<file path="config.mk">
export PLATFORM = ihp-sg13g2
export DESIGN_NAME = uart_rx
export DESIGN_NICKNAME = d
export VERILOG_FILES = /design/src/rtl/uart_rx.sv
export SDC_FILE = /design/constraint.sdc
export NUM_CORES = 1
export LEC_CHECK = 0
export ABC_CLOCK_PERIOD_IN_PS = 2260
export BUFFER_PORTS_ARGS = -buffer_cell sg13g2_buf_2
export CAP_MARGIN = 15
export CORE_ASPECT_RATIO = 0.75
export CORE_MARGIN = 25
export CORE_UTILIZATION = 35
export CTS_CLUSTER_DIAMETER = 30
export DETAILED_ROUTE_END_ITERATION = 10
export SYNTH_ARGS = -nofsm -noshare
export SYNTH_HDL_FRONTEND = slang
export SYNTH_SLANG_ARGS = --single-unit
</file>
<file path="constraint.sdc">
create_clock -name clk_i -period 2.26 [get_ports clk_i]
set_input_delay 0.113 -clock clk_i [delete_from_list [all_inputs] [get_ports clk_i]]
set_output_delay 0.113 -clock clk_i [all_outputs]
set_load 0.05 [all_outputs]
</file>
<file path="src/rtl/uart_rx.sv">
// UART receiver: 1 start bit, 8 data bits LSB first, even parity, 1 stop bit.
// Received bytes are presented on a single-entry AXI-Stream master buffer.
//
// Ports:
//   clk_i, rst_n_i        clock, asynchronous active-low reset
//   boudrate_i            baud select (9600/19200/38400/57600/115200, else 9600)
//   rx_i                  asynchronous serial input, idles high
//   mst_axis_tdata_o      received byte
//   mst_axis_tvalid_o     byte available
//   mst_axis_tlast_o      mirrors tvalid (one-beat packets)
//   mst_axis_tready_i     downstream accepts the byte
//   parity_err_o          1-cycle pulse on parity mismatch
//   frame_err_o           1-cycle pulse when the stop bit is sampled low
//   overrun_o             1-cycle pulse when a good byte is dropped (buffer full)
module uart_rx #(
  parameter int unsigned DATA_WIDTH = 8
) (
  input  logic                  clk_i,
  input  logic                  rst_n_i,
  input  logic [16:0]           boudrate_i,
  input  logic                  rx_i,
  output logic [DATA_WIDTH-1:0] mst_axis_tdata_o,
  output logic                  mst_axis_tvalid_o,
  output logic                  mst_axis_tlast_o,
  input  logic                  mst_axis_tready_i,
  output logic                  parity_err_o,
  output logic                  frame_err_o,
  output logic                  overrun_o
);

  typedef enum logic [2:0] {
    StIdle, StStart, StData, StParity, StStop, StWaitIdle
  } state_e;

  state_e                state_q, state_d;
  logic [15:0]           cnt_q, cnt_d;
  logic [3:0]            bit_cnt_q, bit_cnt_d;
  logic [DATA_WIDTH-1:0] shift_q, shift_d;
  logic                  perr_q, perr_d;
  logic                  rx_meta_q, rxs_q;
  logic [DATA_WIDTH-1:0] tdata_q, tdata_d;
  logic                  tvalid_q, tvalid_d;
  logic                  parity_err_q, parity_err_d;
  logic                  frame_err_q, frame_err_d;
  logic                  overrun_q, overrun_d;
  logic [15:0]           div, half;
  logic                  cnt_clr, byte_done, hs;

  always_comb begin
    unique case (boudrate_i)
      17'd19200:  div = 16'd52;
      17'd38400:  div = 16'd26;
      17'd57600:  div = 16'd17;
      17'd115200: div = 16'd8;
      default:    div = 16'd104;
    endcase
  end

  assign half = div >> 1;

  // Two-flop synchroniser; reset to the idle line level.
  always_ff @(posedge clk_i or negedge rst_n_i) begin
    if (!rst_n_i) begin
      rx_meta_q <= 1'b1;
      rxs_q     <= 1'b1;
    end else begin
      rx_meta_q <= rx_i;
      rxs_q     <= rx_meta_q;
    end
  end

  // Comparisons use >= so a baud change mid-frame cannot strand the FSM.
  always_comb begin
    state_d      = state_q;
    bit_cnt_d    = bit_cnt_q;
    shift_d      = shift_q;
    perr_d       = perr_q;
    cnt_clr      = 1'b0;
    byte_done    = 1'b0;
    parity_err_d = 1'b0;
    frame_err_d  = 1'b0;
    unique case (state_q)
      StIdle: begin
        if (!rxs_q) state_d = StStart;
      end
      StStart: begin
        if (cnt_q >= half) begin
          if (!rxs_q) begin
            state_d   = StData;
            bit_cnt_d = 4'd0;
          end else begin
            state_d = StIdle;
          end
        end
      end
      StData: begin
        if (cnt_q >= div) begin
          cnt_clr   = 1'b1;
          shift_d   = {rxs_q, shift_q[DATA_WIDTH-1:1]};
          bit_cnt_d = bit_cnt_q + 4'd1;
          if (bit_cnt_q == 4'(DATA_WIDTH - 1)) state_d = StParity;
        end
      end
      StParity: begin
        if (cnt_q >= div) begin
          perr_d  = rxs_q ^ (^shift_q);
          state_d = StStop;
        end
      end
      StStop: begin
        if (cnt_q >= div) begin
          if (!rxs_q) begin
            frame_err_d = 1'b1;
            state_d     = StWaitIdle;
          end else if (perr_q) begin
            parity_err_d = 1'b1;
            state_d      = StIdle;
          end else begin
            byte_done = 1'b1;
            state_d   = StIdle;
          end
        end
      end
      StWaitIdle: begin
        if (rxs_q) state_d = StIdle;
      end
      default: state_d = StIdle;
    endcase
    cnt_d = (cnt_clr || (state_d != state_q) || (state_q == StIdle)) ? 16'd0 : cnt_q + 16'd1;
  end

  // Single-entry output buffer; a byte landing on a handshake cycle refills it.
  always_comb begin
    tdata_d   = tdata_q;
    tvalid_d  = tvalid_q;
    overrun_d = 1'b0;
    hs        = tvalid_q & mst_axis_tready_i;
    if (byte_done) begin
      if (!tvalid_q || hs) begin
        tdata_d  = shift_q;
        tvalid_d = 1'b1;
      end else begin
        overrun_d = 1'b1;
      end
    end else if (hs) begin
      tvalid_d = 1'b0;
    end
  end

  always_ff @(posedge clk_i or negedge rst_n_i) begin
    if (!rst_n_i) begin
      state_q      <= StIdle;
      cnt_q        <= 16'd0;
      bit_cnt_q    <= 4'd0;
      shift_q      <= '0;
      perr_q       <= 1'b0;
      tdata_q      <= '0;
      tvalid_q     <= 1'b0;
      parity_err_q <= 1'b0;
      frame_err_q  <= 1'b0;
      overrun_q    <= 1'b0;
    end else begin
      state_q      <= state_d;
      cnt_q        <= cnt_d;
      bit_cnt_q    <= bit_cnt_d;
      shift_q      <= shift_d;
      perr_q       <= perr_d;
      tdata_q      <= tdata_d;
      tvalid_q     <= tvalid_d;
      parity_err_q <= parity_err_d;
      frame_err_q  <= frame_err_d;
      overrun_q    <= overrun_d;
    end
  end

  assign mst_axis_tdata_o  = tdata_q;
  assign mst_axis_tvalid_o = tvalid_q;
  assign mst_axis_tlast_o  = tvalid_q;
  assign parity_err_o      = parity_err_q;
  assign frame_err_o       = frame_err_q;
  assign overrun_o         = overrun_q;

endmodule
</file>
<file path="ihp-sg13g2_excerpts/config.mk">
# From ihp-sg13g2/config.mk (excerpt)
# The design's config.mk overrides what is set with ?=.
export DONT_USE_CELLS += \
sg13g2_lgcp_1 \
sg13g2_sighold \
sg13g2_slgcp_1 \
sg13g2_dfrbp_2
export CORE_MARGIN ?= 17.5
export PLACE_DENSITY ?= 0.65
export MIN_ROUTING_LAYER    ?= Metal2
export MAX_ROUTING_LAYER    ?= Metal5
</file>
<file path="ihp-sg13g2_excerpts/tech.lef">
# From ihp-sg13g2/lef/sg13g2_tech.lef (excerpt)
LAYER Metal2
  TYPE ROUTING ;
  DIRECTION VERTICAL ;
  PITCH 0.48 ;
  WIDTH 0.20 ;
END Metal2
LAYER Metal3
  TYPE ROUTING ;
  DIRECTION HORIZONTAL ;
  PITCH 0.42 ;
  WIDTH 0.20 ;
END Metal3
LAYER Metal4
  TYPE ROUTING ;
  DIRECTION VERTICAL ;
  PITCH 0.48 ;
  WIDTH 0.20 ;
END Metal4
LAYER Metal5
  TYPE ROUTING ;
  DIRECTION HORIZONTAL ;
  PITCH 0.42 ;
  WIDTH 0.20 ;
END Metal5
# From ihp-sg13g2/lef/sg13g2_stdcell.lef (excerpt)
SITE CoreSite
  CLASS CORE ;
  SIZE 0.48 BY 3.78 ;
END CoreSite
</file>
<file path="ihp-sg13g2_excerpts/setRC.tcl">
# From ihp-sg13g2/setRC.tcl (excerpt)
# Resistance in kohm and capacitance in pF, per um of wire. Final timing uses extracted values instead.
set_layer_rc -layer Metal2 -resistance 2.53519E-03 -capacitance 1.69121E-04
set_layer_rc -layer Metal3 -resistance 1.54329E-03 -capacitance 1.82832E-04
set_layer_rc -layer Metal4 -resistance 6.31424E-04 -capacitance 1.66454E-04
set_layer_rc -layer Metal5 -resistance 6.84051E-04 -capacitance 8.57431E-05
set_wire_rc -signal -resistance 2.07259E-03 -capacitance 1.73072E-04
set_wire_rc -clock -resistance 2.48603E-03 -capacitance 1.44812E-04
</file>
<file path="ihp-sg13g2_excerpts/cells.lib">
/* Parts of the Liberty data used for synthesis and timing (excerpt, values as in the source). It
   holds, for a selection of cell families, the type with the most instances after synthesis of run
   1. Some cells of the worst setup path after layout of run 1 are included. Delay tables are given
   for some arcs of that path. Further tables are examples, with their first few index points only.
   Other cells, attributes and tables are omitted. */
/* ihp-sg13g2/lib/sg13g2_stdcell_typ_1p20V_25C.lib */
library (sg13g2_stdcell_typ_1p20V_25C) {
  delay_model : table_lookup;
  capacitive_load_unit (1,pf);
  leakage_power_unit : "1pW";
  time_unit : "1ns";
  voltage_unit : "1V";
  nom_temperature : 25;
  nom_voltage : 1.2;
  operating_conditions (sg13g2_stdcell_typ_1p20V_25C) {
    process : 1;
    temperature : 25;
    voltage : 1.2;
  }
  power_lut_template (POWER_7x7ds1) {
    variable_1 : input_transition_time;
    variable_2 : total_output_net_capacitance;
  }
  lu_table_template (TIMING_DELAY_7x7ds1) {
    variable_1 : input_net_transition;
    variable_2 : total_output_net_capacitance;
  }
  power_lut_template (passive_POWER_7x1ds1) {
    variable_1 : input_transition_time;
  }
  cell (sg13g2_a21oi_1) {
    area : 9.072;
    cell_leakage_power : 114.477;
    pin (Y) {
      direction : "output";
      function : "!((A1*A2)+B1)";
    }
    pin (A1) {
      direction : "input";
      capacitance : 0.00301392;
    }
    pin (A2) {
      direction : "input";
      capacitance : 0.00304949;
    }
    pin (B1) {
      direction : "input";
      capacitance : 0.00287829;
    }
  }
  cell (sg13g2_and2_1) {
    area : 9.072;
    pin (X) {
      direction : "output";
      function : "(A*B)";
      timing () {
        related_pin : "B";
        timing_sense : positive_unate;
        timing_type : combinational;
        cell_fall (TIMING_DELAY_7x7ds1) {
          index_1 ("0.0186, 0.0966, 0.174, 0.3294, 0.6408, 1.263, 2.5074");
          index_2 ("0.001, 0.0234, 0.039, 0.0648, 0.108, 0.18, 0.3");
          values ( \
            "0.0614448, 0.117965, 0.153018, 0.210706, 0.306659, 0.466508, 0.732921", \
            "0.0973659, 0.155017, 0.190214, 0.247848, 0.344, 0.503835, 0.770086", \
            "0.120862, 0.179861, 0.215178, 0.272913, 0.36892, 0.528953, 0.795142", \
            "0.154212, 0.216689, 0.252002, 0.309939, 0.406068, 0.566132, 0.832455", \
            "0.199945, 0.269128, 0.304506, 0.362277, 0.458214, 0.618285, 0.88465", \
            "0.256306, 0.336777, 0.373573, 0.431159, 0.526749, 0.68673, 0.952606", \
            "0.325908, 0.424188, 0.463893, 0.524454, 0.62005, 0.77953, 1.04597" \
          );
        }
      }
    }
    pin (A) {
      direction : "input";
      capacitance : 0.00254256;
    }
    pin (B) {
      direction : "input";
      capacitance : 0.00253612;
    }
  }
  cell (sg13g2_dfrbpq_1) {
    area : 48.9888;
    cell_leakage_power : 510.516;
    pin (Q) {
      direction : "output";
      function : "IQ";
    }
    pin (CLK) {
      direction : "input";
      capacitance : 0.00276968;
      internal_power () {
        rise_power (passive_POWER_7x1ds1) {
          index_1 ("0.0186, 0.0966");
          values ( \
            "0.0110468, 0.0106605" \
          );
        }
      }
    }
    pin (D) {
      direction : "input";
      capacitance : 0.00141962;
    }
    pin (RESET_B) {
      direction : "input";
      capacitance : 0.00508666;
    }
    ff (IQ,IQN) {
      clear : "RESET_B'";
      clocked_on : "CLK";
      next_state : "D";
    }
  }
  cell (sg13g2_nand2_1) {
    area : 7.2576;
    cell_leakage_power : 81.2456;
    pin (Y) {
      direction : "output";
      function : "!(A*B)";
      timing () {
        related_pin : "B";
        timing_sense : negative_unate;
        timing_type : combinational;
        cell_rise (TIMING_DELAY_7x7ds1) {
          index_1 ("0.0186, 0.0966, 0.174, 0.3294, 0.6408, 1.263, 2.5074");
          index_2 ("0.001, 0.0234, 0.039, 0.0648, 0.108, 0.18, 0.3");
          values ( \
            "0.0264791, 0.090237, 0.133536, 0.204924, 0.324401, 0.523744, 0.855106", \
            "0.0522366, 0.133473, 0.178013, 0.249646, 0.36911, 0.568743, 0.899858", \
            "0.0659379, 0.1681, 0.217453, 0.29175, 0.411651, 0.610547, 0.942475", \
            "0.0840519, 0.222351, 0.284003, 0.369849, 0.497313, 0.699015, 1.03054", \
            "0.106256, 0.301444, 0.384298, 0.495999, 0.649235, 0.869541, 1.20945", \
            "0.131124, 0.403961, 0.522651, 0.673976, 0.877915, 1.15026, 1.53505", \
            "0.154918, 0.530652, 0.699457, 0.919187, 1.20134, 1.57142, 2.06205" \
          );
        }
      }
    }
    pin (A) {
      direction : "input";
      capacitance : 0.00288593;
    }
    pin (B) {
      direction : "input";
      capacitance : 0.00297812;
    }
  }
  cell (sg13g2_nor2_1) {
    area : 7.2576;
    cell_leakage_power : 82.9235;
    pin (Y) {
      direction : "output";
      function : "!(A+B)";
    }
    pin (A) {
      direction : "input";
      capacitance : 0.00304068;
    }
    pin (B) {
      direction : "input";
      capacitance : 0.00291906;
    }
  }
  cell (sg13g2_o21ai_1) {
    area : 9.072;
    cell_leakage_power : 126.64;
    pin (Y) {
      direction : "output";
      function : "!((A1+A2)*B1)";
      internal_power () {
        related_pin : "B1";
        rise_power (POWER_7x7ds1) {
          index_1 ("0.0186, 0.0966, 0.174");
          index_2 ("0.001, 0.0234, 0.039");
          values ( \
            "0.00172614, 0.00224959, 0.00224182", \
            "0.00156982, 0.00200902, 0.00204874", \
            "0.00172095, 0.00186158, 0.00200056" \
          );
        }
      }
    }
    pin (A1) {
      direction : "input";
      capacitance : 0.00337155;
    }
    pin (A2) {
      direction : "input";
      capacitance : 0.0033406;
    }
    pin (B1) {
      direction : "input";
      capacitance : 0.00320963;
    }
  }
}
</file>
### Use of the excerpt's cells after synthesis of run 1

Instances and area:

| cell type | count | area (um^2) |
|---|---|---|
| dfrbpq_1 | 46 | 2253.5 |
| nand2_1 | 26 | 188.7 |
| o21ai_1 | 22 | 199.6 |
| nor2_1 | 22 | 159.7 |
| a21oi_1 | 20 | 181.4 |
| and2_1 | 12 | 108.9 |
| other types (26) | 165 | 1995.7 |
| total | 313 | 5087.4 |

### Slew, load and delay along the final worst setup path of run 1

Loads are pin plus wire capacitance. Wire resistance can move a delay away from a plain table lookup.

| start of the path | value |
|---|---|
| path kind | input port to flip-flop |
| arrival at the input port | 0.1130 ns |

Arcs:

| cell type | pins | edge in and out | input wire delay (ns) | input slew (ns) | output load (pF) | cell delay (ns) |
|---|---|---|---|---|---|---|
| buf_2 | A to X | fall to fall | 0.0001 | 0.0001 | 0.0115 | 0.0665 |
| nand2b_1 | A_N to Y | fall to fall | 0.0000 | 0.0294 | 0.0037 | 0.0787 |
| nor4_1 | D to Y | fall to rise | 0.0000 | 0.0370 | 0.0158 | 0.2557 |
| a22oi_1 | A1 to Y | rise to fall | 0.0002 | 0.3117 | 0.0083 | 0.1710 |
| o21ai_1 | A2 to Y | fall to rise | 0.0000 | 0.1194 | 0.0148 | 0.1972 |
| o21ai_1 | A2 to Y | rise to fall | 0.0003 | 0.1819 | 0.0206 | 0.1844 |
| and2_1 | B to X | fall to fall | 0.0002 | 0.1475 | 0.0100 | 0.1362 |
| nand2_1 | B to Y | fall to rise | 0.0001 | 0.0431 | 0.0120 | 0.0684 |
| nand4_1 | A to Y | rise to fall | 0.0002 | 0.0642 | 0.0546 | 0.5002 |
| mux2_1 | S to X | fall to fall | 0.0013 | 0.6108 | 0.0025 | 0.2429 |

| at the end point | value |
|---|---|
| data arrival time | 2.0166 ns |
| data required time | 2.3109 ns |
| path slack | 0.2943 ns |

==> results of run 1 <==
[critical path, delay by kind of cell]
kind / cells / cell delay (ns)
AND/OR/NAND/NOR: 5 / 1.05
AO/OA/AOI/OAI: 3 / 0.55
multiplexers: 1 / 0.24
buffers and inverters: 1 / 0.07
[power groups by stage]
stage	Sequential (mW)	Clock [mW]	Combinational, mW
2_1_floorplan	1.16	0	0.135
3_3_place_gp	1.17	0	0.177
3_5_place_dp	1.17	0	0.179
4_1_cts	1.16	0.498	0.180
5_1_grt	1.16	0.530	0.202
6_report	1.16	0.490	0.179
[registers in the layout, indices dropped and copies added, names as in the netlist, 3 cells and up]
| signal | cells |
|---|---|
| bit_cnt_q | 4 |
| mst_axis_tdata_o | 8 |
| state_q | 3 |
| cnt_q | 16 |
| shift_q | 8 |
[worst max-delay path by stage]
| stage | startpoint | end | slack (ns) | depth (start not counted) |
|---|---|---|---|---|
| global placement | boudrate_i[0] | cnt_q[1] | 0.16 | 11 |
| detailed placement | boudrate_i[13] | mst_axis_tdata_o[5] | 0.11 | 10 |
| floorplan | boudrate_i[0] | cnt_q[0] | 0.34 | 10 |
| CTS | boudrate_i[13] | mst_axis_tdata_o[5] | 0.30 | 10 |
| global route | boudrate_i[13] | mst_axis_tdata_o[5] | 0.12 | 10 |
| finish | boudrate_i[13] | mst_axis_tdata_o[5] | 0.29 | 10 |
[routing by layer]
metal | vias up | wire length (um)
Metal1 | 1232 | -
Metal2 | 1046 | 4230
Metal3 | 29 | 4280
Metal4 | 0 | 142
Metal5 | - | 0
[cells in the mapped netlist, drive strengths merged]
cell type and n:
inv 18, xnor2 18, and3 3, a21o 5, nor3 3, a22oi 5
nand2 27, a221oi 2, or3 2, nand2b 8, o21ai 22, nand3b 3
and2 12, or2 7, buf 14, and4 3, mux2 24, nand3 11
nor4 19, a21oi 20, nand4 7, xor2 5, nor2b 6, dfrbpq 46
nor2 23
[through the flow]
stage          setup slack [ns]  utilization  power, mW  std cells
6_report                  0.294        0.396       1.83        367
5_1_grt                   0.124        0.396       1.89        367
4_1_cts                   0.303        0.396       1.84        367
3_5_place_dp              0.113        0.381       1.35        356
3_3_place_gp              0.157        0.381       1.34        356
2_1_floorplan             0.342            -       1.29        313
[cell families (layout without fill, tap and decap cells)]
| family | count (synthesis) | after routing | share of synthesized area |
|---|---|---|---|
| compound gates | 54 | 54 | 0.104 |
| mux | 24 | 24 | 0.0874 |
| simple gates | 134 | 134 | 0.247 |
| flops | 46 | 46 | 0.443 |
| xor+xnor | 23 | 23 | 0.0656 |
| buf+inv | 32 | 86 | 0.0531 |
[cell usage in the layout (no fill, tap or decap), types with 8 or more instances in the layout]
master / n
sg13g2_buf_2: 33
sg13g2_nand2_1: 26
sg13g2_mux2_1: 19
sg13g2_nand2b_1: 8
sg13g2_and2_1: 12
sg13g2_buf_8: 9
sg13g2_dfrbpq_1: 46
sg13g2_nor4_1: 16
sg13g2_a21oi_1: 20
sg13g2_nor2_1: 22
sg13g2_o21ai_1: 22
sg13g2_buf_1: 24
sg13g2_inv_1: 20
sg13g2_xnor2_1: 18
sg13g2_nand3_1: 11
[cell type report]
class / count / area share
Clock inverter: 2 / 0.00194
Timing Repair Buffer: 57 / 0.0844
Sequential cell: 46 / 0.402
Inverter: 18 / 0.0175
Clock buffer: 9 / 0.0378
Multi-Input combinational cell: 235 / 0.457
==> qor.txt, run 1 <==
post-synthesis register bit count: 46
Fill cells: 895
chip height: 154 um
synthesized cell area: 5090 um2
number of buffers between clock root and the deepest sink: 2
antenna violations before repair: 0
wire length of the first global-routing pass: 14.0 mm
TritonCTS clock tree: built
Lkg Pwr: 558 nW
maximum net fanout on the critical path: 8
total routing usage reported by global routing: 0.0412
type of destination of the critical path: flip-flop
# setup viols final: 0
Post-Layout Inst Area: 5610 um2
Area growth, synth to finish: 10.3%
internal power: 1.51 mW
synthesized area divided by synthesized cell count: 16.3 um2
startpoint of the most critical register-to-register path: cnt_q[8]
max-fanout violation count: 0
R2R setup slack: 0.35 ns
total nets after synthesis: 334
number of nets in the final layout: 388
cell count after synthesis: 313
final sum of negative setup slack: 0 ns
cells traversed along the worst timing path: buf_2, nand2b_1, nor4_1, a22oi_1, o21ai_1, o21ai_1, and2_1, nand2_1, nand4_1, mux2_1
library cell appearing most often on the critical path: sg13g2_o21ai_1
transition time at the pin with the least slew margin: 0.611 ns
GR Util Metal2: 0.0924
DIE WIDTH: 189 um
setup repair after global routing missed its margin: false
number of antenna diodes: 0
CTS H-tree depth: 3
crit-path max cell delay: 0.50 ns
final critical-path required period: 1.97 ns
Port Buffers: 33
count of cell types in the netlist: 32
type of the setup path with the least slack: input pin to flip-flop
final number of hold-violating endpoints: 0
routed wire length: 8.65 mm
placeable core region: 14,200 um2
instance count along the most critical hold path: 2
number of routed nets with antenna violations: 0
drt wl/cell: 23.6 um
standard cell with the maximum stage delay on the critical path: sg13g2_nand4_1
first-pass iteration count of the detailed router: 4
worst reg2reg endpoint: cnt_q[6]
critical path data arrival time: 2.02 ns
count of unresolved DRC violations after routing: 0
register cell area after layout: 2250 um2
via count of the first global-routing pass: 2,366
worst hold slack: 0.0510 ns
power density over the cells: 326 nW/um2
number of warning messages in the yosys log: 1
Detailed Route Iter0 Violations: 92
main area contributors after synthesis: sg13g2_dfrbpq_1 (44%), sg13g2_mux2_1 (6.8%), sg13g2_xnor2_1 (5.1%), sg13g2_o21ai_1 (3.9%), sg13g2_nand2_1 (3.7%)
Worst VDD drop: 0.00323 V
final weighted congestion in routability-driven placement: 0.516
Metal4 capacity usage during global routing: 0
initial standard-cell utilization of the core: 0.359
maximum capacitance violations: 0
Skew-Pair Late Insertion Delay: 0.17 ns
die area: 29,200 um2
net switching power of the design: 0.318 mW
TritonCTS buffer count: 9
power share of the combinational group: 0.098
depth of the most critical reg-to-reg path: 8
Min-Delay Endpoint: rx_meta_q
via-per-instance ratio: 6.29
tapcells inserted: 0
Multi-input gate area: 2560 um2
fraction of the yosys area taken by sequential cells: 0.443
global routing's busiest layer: Metal2
ratio of cells with drive above 1 in the final layout: 0.144
clock root buffer: sg13g2_buf_8
maximum number of pins on one net before global-route repair: 9
library cell occupying the most area in the post-synthesis netlist: sg13g2_dfrbpq_1
routing usage on Metal3: 0.0741
top-level port count: 34
critical path startpoint category: input pin
share of the synthesized area in the top cell type: 0.443
register clock-pin slew on the reported worst setup and hold paths: 0.03 ns
vias: 2,307
number of placement rows: 27
Rel. slew slack: 0.756
net switching share of the total power: 0.174
Slew Viols, Final: 0
type of the tightest min-delay check: input pin to flip-flop
critical path data required time: 2.31 ns
HPWL reported at the end of detailed placement: 7.08 mm
fmax: 0.509 GHz
post-CTS repair timing setup buffer count: 0
Layout Skew: 0.00270 ns
total overflow reported by the global router: 0
Clk network pwr share: 0.268
sinks on the clock net: 46
period utilization: 0.870
CTS Hold Bufs: 0
min-delay src: rx_i
quantity of gates resized following cts: 0
sequential cell fraction of total power: 0.634
instance area after placement: 5390 um2
outcome: finished, final reports clean
Power figures use the tool's default switching activity.
==> run 2, diff against run 1 <==
--- a/config.mk
+++ b/config.mk
@@ -10,7 +10,7 @@
 export CAP_MARGIN = 15
 export CORE_ASPECT_RATIO = 0.75
 export CORE_MARGIN = 25
-export CORE_UTILIZATION = 35
+export CORE_UTILIZATION = 45
 export CTS_CLUSTER_DIAMETER = 30
 export DETAILED_ROUTE_END_ITERATION = 10
 export SYNTH_ARGS = -nofsm -noshare
==> run 2 against run 1 <==
  * Cell count rose by 0.54%
  * Clock skew up 0.0056 ns
  * Cell area down 1.0%
  * Wire length increased by 1.4%
  * Largest power group unchanged
==> qor.txt, run 2 (same netlist as run 1, synthesis figures left out) <==
routing usage on Metal3: 0.0859 (+0.0118)
internal power: 1.36 mW (-9.9%)
final critical-path required period: 1.99 ns (+0.0225 ns)
Detailed Route Iter0 Violations: 135 (+47%)
Fill cells: 601 (-33%)
number of antenna diodes: 0 (unchanged)
quantity of gates resized following cts: 0 (unchanged)
chip height: 142 um (-8.0%)
TritonCTS clock tree: built
max reg flops: 16 (unchanged)
power density over the cells: 300 nW/um2 (-8.0%)
register clock-pin slew on the reported worst setup and hold paths: 0.05 ns (+0.02 ns)
max-fanout violation count: 0 (unchanged)
number of routed nets with antenna violations: 0 (unchanged)
Skew-Pair Late Insertion Delay: 0.23 ns (+0.06 ns)
setup repair after global routing missed its margin: false
GR Util Metal2: 0.117 (+0.0243)
wire length the detailed router placed on Metal2: 4.61 mm (+9.1%)
routed wire length: 8.77 mm (+1.4%)
maximum capacitance violations: 0 (unchanged)
CTS H-tree depth: 3 (unchanged)
placeable core region: 10,600 um2 (-25%)
type of destination of the critical path: flip-flop
sequential cell fraction of total power: 0.690 (+0.056)
drt wl/cell: 23.8 um (+0.83%)
Area growth, synth to finish: 9.20%
Slew Viols, Final: 0 (unchanged)
tapcells inserted: 0 (unchanged)
Rel. slew slack: 0.738 (-0.0181)
power share of the combinational group: 0.110 (+0.012)
die area: 24,500 um2 (-16%)
top-level port count: 34 (unchanged)
leading cell types in the layout, fill and taps excluded: sg13g2_dfrbpq_1 (46), sg13g2_buf_2 (34), sg13g2_nand2_1 (26)
maximum number of pins on one net before global-route repair: 9 (unchanged)
type of the tightest min-delay check: input pin to async pin
net switching power of the design: 0.305 mW (-4.1%)
wire length of the first global-routing pass: 14.1 mm (+1.2%)
final sum of negative setup slack: 0 ns (unchanged)
Layout Skew: 0.00834 ns (+0.00564 ns)
period utilization: 0.880 (+0.00994)
critical path data arrival time: 2.10 ns (+0.08 ns)
final number of hold-violating endpoints: 0 (unchanged)
WL Metal3: 4.06 mm (-5.2%)
register with the highest flop count: cnt_q
critical path startpoint category: flip-flop
clock root buffer: sg13g2_buf_4
outcome: finished, final reports clean
Worst VDD drop: 0.00358 V (+11%)
final weighted congestion in routability-driven placement: 0.447 (-13%)
Lkg Pwr: 340 nW (-39%)
vias: 2,275 (-1.4%)
post-CTS repair timing setup buffer count: 0 (unchanged)
total routing usage reported by global routing: 0.0499 (+0.00868)
post-route total power: 1.66 mW (-8.9%)
HPWL reported at the end of detailed placement: 6.88 mm (-2.9%)
sinks on the clock net: 46 (unchanged)
net switching share of the total power: 0.183 (+0.00931)
count of unresolved DRC violations after routing: 0 (unchanged)
transition time at the pin with the least slew margin: 0.656 ns (+0.0454 ns)
number of buffers between clock root and the deepest sink: 2 (unchanged)
via-per-instance ratio: 6.17 (-1.9%)
maximum net fanout on the critical path: 8 (unchanged)
total overflow reported by the global router: 0 (unchanged)
via count of the first global-routing pass: 2,409 (+1.8%)
DIE WIDTH: 173 um (-8.7%)
type of the setup path with the least slack: flip-flop to flip-flop
antenna violations before repair: 0 (unchanged)
Clk network pwr share: 0.200 (-0.068)
number of nets in the final layout: 390 (+0.52%)
global routing's busiest layer: Metal2
most common library cell in the layout ignoring fill and taps: sg13g2_dfrbpq_1
number of placement rows: 23 (-15%)
initial standard-cell utilization of the core: 0.480 (+0.121)
ratio of cells with drive above 1 in the final layout: 0.146 (+0.00193)
Port Buffers: 33 (unchanged)
Routed Metal4 length: 100 um (-30%)
critical path data required time: 2.37 ns (+0.06 ns)
Metal4 capacity usage during global routing: 0 (unchanged)
TritonCTS buffer count: 9 (unchanged)
# setup viols final: 0 (unchanged)
fmax: 0.503 GHz (-1.1%)
first-pass iteration count of the detailed router: 4 (unchanged)
[run 2: cell count changes in the layout (fill, tap and decap cells not counted), sizes merged]
cell / before / now
buf: 66 / 67
dlygate4sd3: 0 / 1
[run 2: final timing paths]
check                                   from    endpoint  slack [ns]  cells past startpoint
setup / recovery                    cnt_q[8]    cnt_q[4]        0.27                      8
hold / removal                       rst_n_i   cnt_q[10]        0.12                      1
setup reg to reg                    cnt_q[8]    cnt_q[4]        0.27                      8
hold reg to reg                    rx_meta_q       rxs_q        0.20                      0
max in group asynchronous            rst_n_i  shift_q[0]        1.51                      4
min in group clk_i         mst_axis_tready_i   overrun_o        0.12                      3
[run 2: cell type report]
class / instances / area, um2 / area share
clock inverter: 2 / 10.9 / 0.00196
inverter: 18 / 98.0 / 0.0176
timing repair buffer: 59 / 499 / 0.0898
clock buffer: 9 / 131 / 0.0235
multi-input combinational: 235 / 2560 / 0.461
sequential: 46 / 2250 / 0.406
[run 2: repair_timing]
action,in CTS,in global routing
endpoints found under the hold margin,1,0
endpoints found under the setup margin,0,0
hold buffers,1,0
[run 2: metal layers]
metal   up-vias  part of all wire
Metal4        0             0.011
Metal2     1019              0.53
Metal1     1235                 -
Metal3       21              0.46
Metal5        -                 0
[run 2: metrics by stage]
step	worst slack, ns	area, um2	hold slack (ns)	utilization	instances
after floorplan	0.342	5090	0.164	-	313
after global placement	0.157	5400	0.196	0.509	357
after detailed placement	0.151	5400	0.192	0.509	357
after CTS	0.269	5560	0.0993	0.524	369
after global routing	0.126	5560	0.0960	0.524	369
final	0.272	5560	0.119	0.524	369
[run 2: power groups by stage]
stage          registers [mW]  clock network, mW  logic (mW)
3_5_place_dp             1.16                  0       0.182
5_1_grt                  1.15              0.376       0.206
2_1_floorplan            1.16                  0       0.135
6_report                 1.15              0.332       0.183
3_3_place_gp             1.16                  0       0.180
4_1_cts                  1.15              0.345       0.184
[run 2: worst max-delay path, stage by stage, from the launching register on]
cell	delay (ns)
sg13g2_dfrbpq_1	0.22
sg13g2_nor4_1	0.17
sg13g2_nand3b_1	0.11
sg13g2_nor4_1	0.32
sg13g2_and4_1	0.24
sg13g2_a21oi_1	0.08
sg13g2_nor4_2	0.22
sg13g2_buf_1	0.27
sg13g2_mux2_2	0.23
==> run 3, diff against run 2 <==
--- a/config.mk
+++ b/config.mk
@@ -5,7 +5,6 @@
 export SDC_FILE = /design/constraint.sdc
 export NUM_CORES = 1
 export LEC_CHECK = 0
-export ABC_CLOCK_PERIOD_IN_PS = 2260
 export BUFFER_PORTS_ARGS = -buffer_cell sg13g2_buf_2
 export CAP_MARGIN = 15
 export CORE_ASPECT_RATIO = 0.75
==> constraint.sdc (replaced) <==
create_clock -name clk_i -period 1.95 [get_ports clk_i]
set_input_delay 0.0975 -clock clk_i [delete_from_list [all_inputs] [get_ports clk_i]]
set_output_delay 0.0975 -clock clk_i [all_outputs]
set_load 0.05 [all_outputs]
==> run 3 against run 2 <==
  * Utilization rose by 0.70 points
  * Cell area increased by 1.3%
  * Flip-flop and latch count unchanged
  * Wire length rose by 4.0%
  * First-iteration DRC count shrank 32%
  * Register-to-register slack lost 0.10 ns
  * Sequential power increased by 16%
  * Global-route usage grew 0.27 points
  * Hold slack got worse by 0.041 ns
  * Worst setup slack lost 0.11 ns
  * Die area unchanged
  * Total power grew 16%
  * Largest cell class unchanged
  * Largest power group unchanged
==> qor.txt, run 3 (same netlist as run 1, synthesis figures left out) <==
outcome: finished, final reports clean
Slew Viols, Final: 0 (unchanged)
register clock-pin slew on the reported worst setup and hold paths: 0.05 ns (about the same)
fmax: 0.559 GHz
routing usage on Metal3: 0.0894 (+0.00347)
clock root buffer: sg13g2_buf_4
tapcells inserted: 0 (unchanged)
net switching share of the total power: 0.182 (-0.00150)
chip height: 142 um (unchanged)
Area growth, synth to finish: 10.7%
type of the tightest min-delay check: input pin to flip-flop
sinks on the clock net: 46 (unchanged)
max reg flops: 16 (unchanged)
placeable core region: 10,600 um2 (unchanged)
initial standard-cell utilization of the core: 0.480 (unchanged)
post-route total power: 1.93 mW (+16%)
critical path data arrival time: 1.90 ns (-0.20 ns)
count of unresolved DRC violations after routing: 0 (unchanged)
number of buffers between clock root and the deepest sink: 2 (unchanged)
Metal4 capacity usage during global routing: 0 (unchanged)
via-per-instance ratio: 6.23 (+1.1%)
total routing usage reported by global routing: 0.0526 (+0.00268)
leading cell types in the layout, fill and taps excluded: sg13g2_dfrbpq_1 (46), sg13g2_buf_2 (35), sg13g2_buf_1 (31)
DIE WIDTH: 173 um (unchanged)
Clk network pwr share: 0.197 (-0.003)
number of cells in the design after placement: 365 (+2.2%)
net switching power of the design: 0.351 mW (+15%)
maximum net fanout on the critical path: 8 (unchanged)
period utilization: 0.918
final sum of negative setup slack: 0 ns (unchanged)
Port Buffers: 33 (unchanged)
utilization of the core after routing: 0.531 (+0.00702)
post-route insts no fill: 378 (+2.4%)
power share of the combinational group: 0.112 (+0.002)
Rel. slew slack: 0.749 (+0.0108)
HPWL reported at the end of detailed placement: 7.16 mm (+4.1%)
type of the setup path with the least slack: input pin to flip-flop
power density over the cells: 343 nW/um2 (+14%)
instance area after placement: 5460 um2 (+1.1%)
transition time at the pin with the least slew margin: 0.629 ns (-0.0271 ns)
first-pass iteration count of the detailed router: 4 (unchanged)
Post-Layout Inst Area: 5630 um2 (+1.3%)
wire length of the first global-routing pass: 15.0 mm (+6.0%)
register with the highest flop count: cnt_q
Skew-Pair Late Insertion Delay: 0.23 ns (about the same)
vias: 2,355 (+3.5%)
die area: 24,500 um2 (unchanged)
TritonCTS clock tree: built
instance count along the most critical hold path: 3
internal power: 1.58 mW (+16%)
setup repair after global routing missed its margin: false
TritonCTS buffer count: 9 (unchanged)
maximum capacitance violations: 0 (unchanged)
final weighted congestion in routability-driven placement: 0.446 (-0.22%)
number of routed nets with antenna violations: 0 (unchanged)
final critical-path required period: 1.79 ns
critical path startpoint category: input pin
# setup viols final: 0 (unchanged)
top-level port count: 34 (unchanged)
drt wl/cell: 24.1 um (+1.5%)
routed wire length: 9.12 mm (+4.0%)
via count of the first global-routing pass: 2,472 (+2.6%)
number of antenna diodes: 0 (unchanged)
critical path data required time: 2.06 ns (-0.31 ns)
Lkg Pwr: 335 nW (-1.4%)
ratio of cells with drive above 1 in the final layout: 0.148 (+0.00181)
max-fanout violation count: 0 (unchanged)
CTS H-tree depth: 3 (unchanged)
type of destination of the critical path: flip-flop
total overflow reported by the global router: 0 (unchanged)
number of placement rows: 23 (unchanged)
Detailed Route Iter0 Violations: 92 (-32%)
GR Util Metal2: 0.124 (+0.00777)
sequential cell fraction of total power: 0.692 (+0.002)
maximum number of pins on one net before global-route repair: 9 (unchanged)
antenna violations before repair: 0 (unchanged)
Fill cells: 613 (+2.0%)
depth of the most critical reg-to-reg path: 9 (+1)
global routing's busiest layer: Metal2
Layout Skew: 0.00608 ns (-0.00226 ns)
final number of hold-violating endpoints: 0 (unchanged)
Worst VDD drop: 0.00581 V (+62%)
number of nets in the final layout: 399 (+2.3%)
most common library cell in the layout ignoring fill and taps: sg13g2_dfrbpq_1
## run 3: changes by cell type in the layout (fill, tap and decap cells not counted)
| cell | delta |
|---|---|
| sg13g2_buf_4 | +1 |
| sg13g2_buf_2 | +1 |
| sg13g2_buf_1 | +7 |
## run 3: area by class of cell
class	instances	area, um2	area share
Multi-Input combinational cell	235	2560	0.455
Inverter	18	98.0	0.0174
Clock buffer	9	131	0.0232
Sequential cell	46	2250	0.400
Timing Repair Buffer	68	573	0.102
Clock inverter	2	10.9	0.00193
## run 3: worst paths after layout
kind / start / end / slack [ns]
max: boudrate_i[0] / mst_axis_tdata_o[0] / 0.16
min: mst_axis_tready_i / overrun_o / 0.08
max reg2reg: cnt_q[8] / cnt_q[4] / 0.17
min reg2reg: rx_meta_q / rxs_q / 0.20
max in group asynchronous: rst_n_i / mst_axis_tlast_o / 1.35
min in group asynchronous: rst_n_i / cnt_q[12] / 0.11
## run 3: critical path: stages
cell	delay [ns]
sg13g2_buf_2	0.06
sg13g2_nor4_2	0.15
sg13g2_and2_1	0.21
sg13g2_and4_1	0.24
sg13g2_nand2_1	0.08
sg13g2_and2_1	0.09
sg13g2_a21o_1	0.15
sg13g2_nand2_1	0.06
sg13g2_nand4_1	0.51
sg13g2_mux2_1	0.25
## run 3: power groups by stage
stage / sequential, mW / clock [mW] / combinational (mW)
after floorplan: 1.34 / 0 / 0.156
after global placement: 1.35 / 0 / 0.210
after detailed placement: 1.35 / 0 / 0.211
after CTS: 1.33 / 0.393 / 0.214
after global routing: 1.34 / 0.427 / 0.245
final: 1.33 / 0.380 / 0.215
## run 3: repair_timing
item	in CTS	in global routing
hold endpoints to repair	1	0
setup endpoints to repair	0	7
hold buffers	1	0
gates resized for setup	0	2
setup buffers	0	1
## run 3: per-layer routing
metal / vias up / wire length, um
Metal5: - / 0
Metal4: 0 / 136
Metal3: 38 / 4200
Metal2: 1058 / 4780
Metal1: 1259 / -
## run 3: per-stage QoR
stage	worst slack, ns	hold slack (ns)
final	0.160	0.0784
after global placement	-0.0820	0.188
after CTS	0.0760	0.0703
after global routing	0.00634	0.0718
after detailed placement	-0.101	0.187
after floorplan	0.0472	0.148
